[config.mk]
export PLATFORM = asap7
export DESIGN_NAME = pipe_hazard_ctl
export DESIGN_NICKNAME = d
export VERILOG_FILES = /design/src/rtl/pipe_hazard_ctl.sv
export SDC_FILE = /design/constraint.sdc
export NUM_CORES = 1
export LEC_CHECK = 0
export BUFFER_PORTS_ARGS = -buffer_cell BUFx4_ASAP7_75t_R
export CORE_AREA = 0.5 0.5 10.7 10.9
export CORNER = TC
export DETAILED_ROUTE_END_ITERATION = 12
export DIE_AREA = 0 0 11.2 11.4
export HOLD_SLACK_MARGIN = 6.0
export MAX_ROUTING_LAYER = M5
export PLACE_DENSITY = 0.88
export SKIP_LAST_GASP = 1
export SYNTH_ARGS = -nofsm -noshare
export SYNTH_HDL_FRONTEND = slang
export SYNTH_SLANG_ARGS = --single-unit
[constraint.sdc]
# times in ps, capacitances in fF
create_clock -name clk -period 390 [get_ports clk]
set_input_delay 19.5 -clock clk [delete_from_list [all_inputs] [get_ports clk]]
set_output_delay 19.5 -clock clk [all_outputs]
set_load 5 [all_outputs]
[src/rtl/pipe_hazard_ctl.sv]
// Global stall/flush controller for the in-order pipeline: ext_stall, redirect and
// load-use hazards tracked through a pending-load scoreboard, plus perf counters and watchdog.
module pipe_hazard_ctl #(
  parameter int NSTAGE   = 5,
  parameter int HZ_STAGE = 2,
  parameter int LOAD_LAT = 1,
  parameter int REG_BITS = 5,
  parameter int TIMEOUT  = 255
) (
  input  logic                clk,
  input  logic                reset,
  input  logic                ext_stall,
  input  logic                redirect,
  input  logic                id_valid,
  input  logic [REG_BITS-1:0] id_rs,
  input  logic [REG_BITS-1:0] id_rt,
  input  logic                id_uses_rs,
  input  logic                id_uses_rt,
  input  logic                ex_valid,
  input  logic                ex_is_load,
  input  logic [REG_BITS-1:0] ex_wreg,
  output logic [NSTAGE-1:0]   stall,
  output logic [NSTAGE-1:0]   flush,
  output logic                load_use_stall,
  output logic [31:0]         stall_count,
  output logic [15:0]         flush_count,
  output logic                stall_timeout
);

  localparam int SB_N = LOAD_LAT - 1;
  localparam int SB_D = (SB_N > 0) ? SB_N : 1;
  localparam logic [NSTAGE-1:0] HOLD_MASK   = NSTAGE'((1 << HZ_STAGE) - 1);
  localparam logic [NSTAGE-1:0] REDIR_MASK  = HOLD_MASK & ~NSTAGE'(1);
  localparam logic [NSTAGE-1:0] BUBBLE_MASK = NSTAGE'(1) << HZ_STAGE;
  localparam logic [15:0]       TO_LAST     = 16'(TIMEOUT - 1);

  logic [SB_D-1:0]     sbValid;
  logic [REG_BITS-1:0] sbReg [SB_D];
  logic                rsHit, rtHit, hz;
  logic [15:0]         wdCount;

  // Entry 0 holds the load that left EX most recently; it ages out after LOAD_LAT-1 moves.
  if (SB_N > 0) begin : gSb
    always_ff @(posedge clk) begin
      if (reset) begin
        sbValid <= '0;
        for (int i = 0; i < SB_D; i++) sbReg[i] <= '0;
      end else if (!ext_stall) begin
        sbValid[0] <= ex_valid & ex_is_load & (ex_wreg != '0);
        sbReg[0]   <= ex_wreg;
        for (int i = 1; i < SB_D; i++) begin
          sbValid[i] <= sbValid[i-1];
          sbReg[i]   <= sbReg[i-1];
        end
      end
    end
  end else begin : gNoSb
    assign sbValid  = '0;
    assign sbReg[0] = '0;
  end

  always_comb begin
    rsHit = 1'b0;
    rtHit = 1'b0;
    if (ex_valid && ex_is_load) begin
      if (id_rs == ex_wreg) rsHit = 1'b1;
      if (id_rt == ex_wreg) rtHit = 1'b1;
    end
    for (int i = 0; i < SB_N; i++) begin
      if (sbValid[i] && (id_rs == sbReg[i])) rsHit = 1'b1;
      if (sbValid[i] && (id_rt == sbReg[i])) rtHit = 1'b1;
    end
    hz = id_valid & ((id_uses_rs & (id_rs != '0) & rsHit) |
                     (id_uses_rt & (id_rt != '0) & rtHit));
  end

  // Priority: reset, ext_stall, redirect (ID is wrong-path, so hazard is moot), hazard.
  always_comb begin
    stall          = '0;
    flush          = '0;
    load_use_stall = 1'b0;
    if (reset) begin
      flush = '1;
    end else if (ext_stall) begin
      stall = '1;
    end else if (redirect) begin
      flush = REDIR_MASK;
    end else if (hz) begin
      stall          = HOLD_MASK;
      flush          = BUBBLE_MASK;
      load_use_stall = 1'b1;
    end
  end

  always_ff @(posedge clk) begin
    if (reset) begin
      stall_count   <= '0;
      flush_count   <= '0;
      wdCount       <= '0;
      stall_timeout <= 1'b0;
    end else begin
      if ((|stall) && (stall_count != '1)) stall_count <= stall_count + 1'b1;
      if (redirect && !ext_stall && (flush_count != '1)) flush_count <= flush_count + 1'b1;
      if (ext_stall) begin
        if (wdCount != '1) wdCount <= wdCount + 1'b1;
        if (wdCount == TO_LAST) stall_timeout <= 1'b1;
      end else begin
        wdCount <= '0;
      end
    end
  end

endmodule

==> summary.md, run 1 <==
| Metric | Value |
|---|---|
| Fillers | around 530 |
| Worst EP arrival | 428 ps |
| RSZ-0062 raised after global routing | false |
| Max-slew headroom | 73.0% |
| Leading cell type in the layout, fill and taps excluded | BUFx4 |
| Dpl hpwl | about 720 um |
| CP required | roughly 440 ps |
| Crit path from | stall_count[9] |
| Maximum vdd ir drop | approximately 2.3 mV |
| Layout cell share with drive strength beyond 1 | between 40% and 50% |
| Reg2Reg Launch Point | stall_count[9] |
| Gpl congestion | around 0.58 |
| Starting Density | 48.6% |
| Placed cell count | between 500 and 600 |
| Avg Cell Area, Syn | between 0.1 and 0.15 sq um |
| Largest cells by area after synthesis | DFFHQNx1, INVx1, OAI21x1 |
| Flop and latch count out of synthesis | between 60 and 70 |
| Achievable Freq | about 2700 MHz |
| R2R cell count | 7 |
| Number of global-route vias before repair | approximately 3800 |
| Clk sinks | 65 |
| Nets@finish | 521 |
| Worst R2R End | stall_count[29] |
| Worst setup path end | stall_count[29] |
| Drt drc | 0 |
| Synth Net Count | between 400 and 500 |
| Total gr overflow | 0 |
| Worst Setup End Kind | register |
| Die Span Y | between 10 and 15 um |
| Crit Path Category | register to register |
| WL per Instance | between 1.5 and 2 um |
| Ports | between 80 and 90 |
| Netlist cell types | 37 |
| # diodes | 0 |
| Fin Setup TNS | 0 ps |
| CTS Buf Count | 9 |
| Tot GR Track Use | between 10 and 15% |
| Fin cells | ~580 |
| Final Skew | 7.71 ps |
| Max-cap violation count | 0 |
| Slew @ Worst Pin | approximately 86 ps |
| Final worst path period need | between 300 and 400 ps |
| Die Width | 11.2 um |
| Clk root buf | BUFx2 |
| Pre-antenna DRT Iters | 2 |
| Routed WL | around 960 um |
| CTS tree | built |
| Hold Crit Class | input port to register |
| Core Box Area | 104 sq um |
| Final hold vios | 0 |
| Ys flop type | DFFHQNx1 |
| Syn Std Cell Area | roughly 50 sq um |
| Via count | approximately 3900 |
| Final worst-path cycle share | about 96% |
| Commonest non-fill, non-tap cells in the layout | BUFx4, INVx1, DFFHQNx1 |
| Top cell type by total area after synthesis | DFFHQNx1 |
| Syn Inst Count | around 400 |
| Worst-Skew Late Latency | between 60 and 70 ps |
| Pins over their slew limit | 0 |
| Seq/Total Area, Yosys | a little under two fifths |
| DR iter-0 viols | just under 80 |
| Area added between synthesis and finish | 24.5% |
| CP Launch Type | register |
| Largest net degree at the start of global routing | 35 |
| R2R Setup Slk | ~15 ps |
| P_leak | about 0.064 uW |
| PwrDens | ~5600 mW/mm^2 |
| Synth top area share | between 30% and 40% |
| DR vias/cell | between 6 and 7 |
| Async set-reset flop share out of synthesis | 0% |
| Port Buffers | a little over 80 |
| Die ar. | 128 sq um |
| Finish-stage setup viols | 0 |
| Ys Warns | 1 |
| Global-route wire length before repair | 1.58 mm |
| Antenna-violating nets left | 0 |
| Status | finished, final reports clean |
| Clk slew on worst S/H paths | 42 ps |
| Max clock buf depth | 2 |
| Crit path max fanout | 8 |
| Rows | 38 |
| H-tree Lvls | 3 |
-- logic make-up (layout without fill, tap and decap cells) --
kind of cell,count (synthesis),after routing,synth area share [%]
simple gates,160,160,30.9
buf+inv,83,183,8.40
compound gates,80,80,18.9
flops,65,65,37.4
xor+xnor,14,14,4.43
-- how the worst min path moves through the flow --
stage	startpoint	to	slack (ps)	cells after the start
final	redirect	flush_count[0]	16	5
after global routing	redirect	flush_count[0]	15	5
after CTS	reset	stall_count[31]	8	3
after detailed placement	stall_count[31]	stall_count[31]	63	1
after global placement	stall_count[21]	stall_count[21]	61	1
after floorplan	reset	stall_count[29]	31	2
-- final cells by class --
class / instances / area, sq um / area share [%]
well taps: 76 / 2.22 / 3.51
multi-input cells: 254 / 27.5 / 43.5
inverters: 65 / 2.84 / 4.51
repair buffers: 102 / 10.1 / 16.0
clock inverters: 7 / 0.875 / 1.39
clock buffers: 9 / 0.656 / 1.04
flip-flops and latches: 65 / 19.0 / 30.0
-- registers in the layout (all words and copies together) (netlist names) --
| name | count |
|---|---|
| stall_count | 32 |
| flush_count | 16 |
| wdCount | 16 |
| stall_timeout | 1 |
-- per-layer routing --
| layer | global-route usage (%) | routed length [um] | up-vias |
|---|---|---|---|
| M1 | - | - | 1581 |
| M2 | 20.3 | 350 | 2043 |
| M3 | 18.9 | 477 | 257 |
| M4 | 2.42 | 95 | 52 |
| M5 | 3.92 | 33 | 0 |
| M6 | - | 0 | 0 |
| M7 | - | 0 | - |
-- critical path, cell delays in order (launching register included) --
cell	delay [ps]
DFFHQNx1	69
OR5x1	56
OR5x1	56
OR2x6	35
OR3x2	44
OR3x1	40
OR4x1	47
NAND2x2	12
-- stage by stage --
step	utilization (%)	power, uW	hold WS [ps]	setup WS, ps	instance area [sq um]
floorplan	-	230	31.2	7.66	50.7
global placement	58.7	243	61.3	21.8	61.2
detailed placement	58.7	243	63.0	17.3	61.2
CTS	60.4	352	7.95	10.0	62.9
global route	60.6	360	14.6	5.31	63.1
finish	60.6	352	16.2	14.7	63.1
-- synth_stat cells (2+ instances only) --
cell / instances
DFFHQNx1: 65
INVx1: 65
AND3x1: 26
OR3x1: 23
OAI21x1: 20
OR4x1: 20
AND2x2: 16
AO21x1: 16
NOR2x1: 16
OA211x2: 16
BUFx2: 15
OR2x2: 14
NAND2x1: 12
XNOR2x2: 11
OA21x2: 10
OR5x1: 8
NOR3x1: 7
AOI21x1: 6
AND5x1: 4
OR4x2: 4
AND4x1: 3
OA31x2: 3
XOR2x2: 3
AOI211x1: 2
AOI221x1: 2
AOI22x1: 2
BUFx3: 2
OR5x2: 2
-- power by group --
group / switching, uW / total [uW] / internal (uW) / leakage [uW]
Combinational: 19.6 / 37.3 / 17.6 / 0.0481
Sequential: 1.09 / 198 / 196 / 0.0142
Clock: 83.5 / 117 / 33.7 / 0.00140
-- repair_timing --
action | CTS | global route
endpoints found under the hold margin | 3 | 1
hold buffers | 3 | 1
resized for setup | 0 | 1
setup endpoints to repair | 0 | 2
setup buffers | 0 | 1
Power figures use the tool's default switching activity.
==> run 2: changes to the inputs <==
--- a/config.mk
+++ b/config.mk
@@ -6,13 +6,15 @@
 export NUM_CORES = 1
 export LEC_CHECK = 0
 export BUFFER_PORTS_ARGS = -buffer_cell BUFx4_ASAP7_75t_R
-export CORE_AREA = 0.5 0.5 10.7 10.9
+export CAP_MARGIN = 5
+export CORE_AREA = 0.5 0.5 10.6 10.8
 export CORNER = TC
+export CTS_BUF_LIST = BUFx8_ASAP7_75t_R
 export DETAILED_ROUTE_END_ITERATION = 12
-export DIE_AREA = 0 0 11.2 11.4
+export DIE_AREA = 0 0 11.1 11.3
 export HOLD_SLACK_MARGIN = 6.0
 export MAX_ROUTING_LAYER = M5
-export PLACE_DENSITY = 0.88
+export PLACE_DENSITY = 0.89
 export SKIP_LAST_GASP = 1
 export SYNTH_ARGS = -nofsm -noshare
 export SYNTH_HDL_FRONTEND = slang
==> summary.md, run 2 (synthesis gave the netlist of run 1 again) <==
| Metric | Value |
|---|---|
| CTS Buf Count | 9 |
| Die ar. | ~130 sq um |
| Max-cap violation count | 0 |
| Clk sinks | 65 |
| Worst-Skew Late Latency | ~53 ps |
| Fin cells | between 500 and 600 |
| Crit path from | stall_count[3] |
| Pins over their slew limit | 0 |
| Rows | 38 |
| Largest net degree at the start of global routing | 35 |
| Worst Setup End Kind | register |
| Layout cell share with drive strength beyond 1 | roughly two fifths |
| RSZ-0062 raised after global routing | false |
| Max clock buf depth | 2 |
| Final Skew | ~3.1 ps |
| Port Buffers | slightly above 80 |
| DR iter-0 viols | 95 |
| Area of the multi-input gates | 27.5 sq um |
| Hold Crit Class | input port to register |
| Final hold vios | 0 |
| Clk root buf | BUFx8 |
| CTS tree | built |
| Drt drc | 0 |
| Nets@finish | just over 500 |
| Fin Setup TNS | 0 ps |
| Core Box Area | between 100 and 150 sq um |
| Die Span Y | around 11 um |
| Crit-path leading delay family | simple AND/OR/NAND/NOR gates |
| Commonest non-fill, non-tap cells in the layout | BUFx4, INVx1, DFFHQNx1 |
| M4 wire len | about 73 um |
| Critical path's largest stage delay | a little over 60 ps |
| Leading cell type in the layout, fill and taps excluded | BUFx4 |
| PwrDens | around 6500 mW/mm^2 |
| CP required | approximately 430 ps |
| Internal | ~310 uW |
| Seq pwr share | 48.6% |
| CP Launch Type | register |
| Clk slew on worst S/H paths | roughly 16 ps |
| Tot GR Track Use | about an eighth |
| Crit path max fanout | 8 |
| Crit Path Category | register to register |
| Number of global-route vias before repair | approximately 3800 |
| Dpl hpwl | approximately 740 um |
| DR vias/cell | about 6.7 |
| Max FFs per register | 32 |
| Status | finished, final reports clean |
| Final worst-path cycle share | between 90% and 100% |
| Final worst path period need | 372 ps |
| Routed WL | ~1000 um |
| Slowest CP cell | DFFHQNx1 |
| Power share of the clock group | 42.4% |
| Worst EP arrival | 413 ps |
| Area added between synthesis and finish | 25.5% |
| Post-CTS Resized | 0 |
| Gpl congestion | between 0.5 and 0.6 |
| Maximum vdd ir drop | about 2.2 mV |
| Switching portion of total power | 24.7% |
| Pre-antenna DRT Iters | 2 |
| Starting Density | between 40% and 50% |
| # diodes | 0 |
| Ports | 84 |
| H-tree Lvls | 3 |
| Slew @ Worst Pin | a little under 90 ps |
| Antenna-violating nets left | 0 |
| Top Registers | stall_count (32), flush_count (16), wdCount (16) |
| Worst path bufs/invs | 0 |
| CP Cell Sequence | OR4x2 > OR5x1 > OR2x6 > OR3x2 > OR3x1 > OR4x1 > NAND2x2 |
| WL per Instance | roughly 1.7 um |
| Fillers | 529 |
| Total gr overflow | 0 |
| Finish-stage setup viols | 0 |
| Global-route wire length before repair | about 1.6 mm |
| Comb power frac | under 10% |
| Via count | just under 4000 |
| Routed length on M3 | roughly 490 um |
| Switching power | a little over 100 uW |
| Reg2Reg Launch Point | stall_count[3] |
| Placed cell count | between 500 and 600 |
| Most flops, register | stall_count |
| Register area | between 15 and 20 sq um |
| Die Width | around 11 um |
| Max-slew headroom | 72.3% |
| M2 wire length | ~370 um |
| Worst hold path startpoint | redirect |
| Achievable Freq | around 2700 MHz |
| P_leak | approximately 0.065 uW |
[run 2: cell types whose count changed in the layout (fill, tap and decap cells not counted)]
cell,change
INVx3,-2
BUFx3,+1
INVx4,+2
BUFx2,-12
CKINVDCx6p67,-1
INVx2,+1
BUFx4f,-1
BUFx8,+10
INVx5,-1
[run 2: timing repair]
item	in CTS	in global routing
hold buffers	1	0
endpoints found under the hold margin	1	0
setup buffers	0	0
[run 2: power by group through the flow]
| stage | Sequential, uW | Combinational, uW | Clock [uW] |
|---|---|---|---|
| final | 200 | 37.0 | 175 |
| after global routing | 200 | 38.4 | 183 |
| after CTS | 200 | 37.1 | 176 |
| after detailed placement | 207 | 36.9 | 0 |
| after global placement | 207 | 36.4 | 0 |
| after floorplan | 207 | 23.4 | 0 |
[run 2: through the flow]
step,total power (uW),cell area (sq um),setup WS [ps],utilization (%),hold slack [ps]
2_1_floorplan,230,50.7,7.66,-,31.2
3_3_place_gp,243,61.3,22.2,59.4,61.1
3_5_place_dp,244,61.3,18.2,59.4,61.6
4_1_cts,413,63.6,19.3,61.7,20.1
5_1_grt,421,63.6,10.2,61.7,19.8
6_report,412,63.6,18.1,61.7,22.1
[run 2: tightest hold or removal path, cell delays in order]
cell and delay, ps:
BUFx4 25, AND2x2 21, OAI21x1 12, AOI21x1 10
[run 2: layer usage]
metal	up-vias	GRT usage, %	share of wire [%]
M2	2030	21.6	38
M5	0	4.43	4.2
M6	0	-	0
M4	54	2.75	7.5
M1	1575	-	-
M7	-	-	0
M3	219	20.5	50
[run 2: layout make-up]
| cell class | instances | share of cell area (%) |
|---|---|---|
| Timing Repair Buffer | 99 | 15.5 |
| Multi-Input combinational cell | 254 | 43.2 |
| Inverter | 65 | 4.47 |
| Clock inverter | 6 | 0.803 |
| Clock buffer | 10 | 2.75 |
| Sequential cell | 65 | 29.8 |
| Tap cell | 76 | 3.49 |
[run 2: path summary, 6_finish.rpt]
| kind | depth (start not counted) | end | slack (ps) |
|---|---|---|---|
| setup / recovery | 7 | stall_count[29] | 18 |
| hold / removal | 4 | flush_count[0] | 22 |
| setup reg to reg | 7 | stall_count[29] | 18 |
| hold reg to reg | 1 | stall_count[21] | 63 |
==> run 3: changes to the inputs <==
--- a/config.mk
+++ b/config.mk
@@ -5,7 +5,7 @@
 export SDC_FILE = /design/constraint.sdc
 export NUM_CORES = 1
 export LEC_CHECK = 0
-export BUFFER_PORTS_ARGS = -buffer_cell BUFx4_ASAP7_75t_R
+export BUFFER_PORTS_ARGS = -buffer_cell BUFx2_ASAP7_75t_R
 export CAP_MARGIN = 5
 export CORE_AREA = 0.5 0.5 10.6 10.8
 export CORNER = TC
@@ -13,7 +13,6 @@
 export DETAILED_ROUTE_END_ITERATION = 12
 export DIE_AREA = 0 0 11.1 11.3
 export HOLD_SLACK_MARGIN = 6.0
-export MAX_ROUTING_LAYER = M5
 export PLACE_DENSITY = 0.89
 export SKIP_LAST_GASP = 1
 export SYNTH_ARGS = -nofsm -noshare
==> summary.md, run 3 (synthesis gave the netlist of run 1 again) <==
| Metric | Value |
|---|---|
| Global-route wire length before repair | 1.67 mm |
| Crit path max fanout | 8 |
| DR vias/cell | slightly below 7 |
| Top Registers | stall_count (32), flush_count (16), wdCount (16) |
| PwrDens | around 6600 mW/mm^2 |
| Pre-antenna DRT Iters | 4 |
| CP Cell Sequence | OR4x2 > OR5x1 > OR2x6 > OR3x2 > OR3x1 > OR4x1 > NAND2x2 |
| Maximum vdd ir drop | 3.15 mV |
| R2R cell count | 7 |
| Tot GR Track Use | 10.2% |
| Number of global-route vias before repair | between 3000 and 4000 |
| Max-slew headroom | between 70% and 80% |
| Worst Setup End Kind | register |
| Area added between synthesis and finish | 21.3% |
| Final worst-path cycle share | 95.1% |
| Hold buffers post-CTS | 1 |
| Die Span Y | ~11 um |
| Die Width | between 10 and 15 um |
| Worst hold path startpoint | redirect |
| Final worst path period need | between 300 and 400 ps |
| Gpl congestion | 0.551 |
| Layout cell share with drive strength beyond 1 | 40.4% |
| Worst EP arrival | about 410 ps |
| Dpl hpwl | between 700 and 800 um |
| CP required | approximately 430 ps |
| Worst Hold End | flush_count[0] |
| Pins over their slew limit | 0 |
| Finish-stage setup viols | 0 |
| Largest net degree at the start of global routing | 35 |
| P_leak | roughly 0.06 uW |
| Port Buffers | 83 |
| Slowest CP cell | DFFHQNx1 |
| Leading cell type in the layout, fill and taps excluded | BUFx2 |
| WL per Instance | between 1.5 and 2 um |
| Nets@finish | around 520 |
| Clk slew on worst S/H paths | 15 ps |
| Commonest non-fill, non-tap cells in the layout | BUFx2, INVx1, DFFHQNx1 |
| Post-CTS Setup Repair Bufs | 0 |
| WHS Path Cells | 4 |
| DR iter-0 viols | around 140 |
| Total gr overflow | 0 |
| Crit-path leading delay family | simple AND/OR/NAND/NOR gates |
| Most flops, register | stall_count |
| Rows | 38 |
| Final hold vios | 0 |
| Die ar. | ~130 sq um |
| Antenna-violating nets left | 0 |
| Via count | about 3900 |
| Critical path's largest stage delay | between 60 and 70 ps |
| Max clock buf depth | 2 |
| Starting Density | 49.2% |
| Fillers | roughly 540 |
| Worst R2R End | stall_count[29] |
| CTS Buf Count | 9 |
| Core Box Area | 103 sq um |
| Crit Path Category | register to register |
| Slew @ Worst Pin | a little over 90 ps |
| Fin util | between 50% and 60% |
| Ports | 84 |
| RSZ-0062 raised after global routing | false |
| Status | finished, final reports clean |
| Clk sinks | between 60 and 70 |
| Worst-Skew Late Latency | around 53 ps |
| Final Skew | roughly 2.8 ps |
| H-tree Lvls | 3 |
| CP Launch Type | register |
| Achievable Freq | approximately 2700 MHz |
| R2R Setup Slk | around 19 ps |
| Post-CTS Resized | 0 |
| Power Total | 404 uW |
| # diodes | 0 |
| Max-cap violation count | 0 |
| Routed WL | a little under 1 mm |
| Hold Crit Class | input port to register |
| Clk root buf | BUFx8 |
| Reg2Reg Launch Point | stall_count[1] |
| CTS tree | built |
| Fin Setup TNS | 0 ps |
| Drt drc | 0 |
| Worst path bufs/invs | 0 |
| Max FFs per register | 32 |
run 3: where the power goes:
group | switching [uW] | internal, uW
logic | 19.6 | 13.8
registers | 1.03 | 200
clock network | 72.0 | 97.8
total | 92.7 | 311
run 3: tightest hold or removal path: stages:
cell     delay, ps
BUFx2           19
AND2x2          21
OAI21x1         12
AOI21x1         10
run 3: area by class of cell:
class	instances	area (sq um)	area share, %
well taps	76	2.22	3.61
multi-input cells	254	27.5	44.7
repair buffers	103	7.84	12.8
clock inverters	4	0.233	0.380
inverters	65	2.84	4.63
flip-flops and latches	65	19.0	30.8
clock buffers	11	1.92	3.13
run 3: per-layer routing:
layer / share of wire [%] / wire (um) / vias up / track usage (%)
M6: 0 / 0 / 0 / 0
M1: - / - / 1582 / -
M4: 9.2 / 90 / 52 / 3.52
M2: 36 / 351 / 2092 / 21.3
M5: 3.3 / 32 / 0 / 3.06
M7: 0 / 0 / - / 0
M3: 51 / 504 / 221 / 21.7
run 3: worst max-delay path by stage:
stage	from	to	slack (ps)	cells past startpoint
2_1_floorplan	stall_count[2]	stall_count[29]	8	8
3_3_place_gp	stall_count[1]	stall_count[29]	25	7
3_5_place_dp	stall_count[1]	stall_count[29]	20	7
4_1_cts	stall_count[1]	stall_count[29]	21	7
5_1_grt	stall_count[1]	stall_count[29]	12	7
6_report	stall_count[1]	stall_count[29]	19	7
run 3: per-stage QoR:
step | setup slack, ps | hold WS [ps] | std cells | area, sq um
floorplan | 7.66 | 31.2 | 402 | 50.7
global placement | 24.7 | 56.4 | 562 | 59.2
detailed placement | 20.0 | 58.5 | 562 | 59.2
CTS | 21.5 | 16.7 | 578 | 61.5
global route | 12.2 | 18.9 | 578 | 61.5
finish | 19.2 | 17.8 | 578 | 61.5
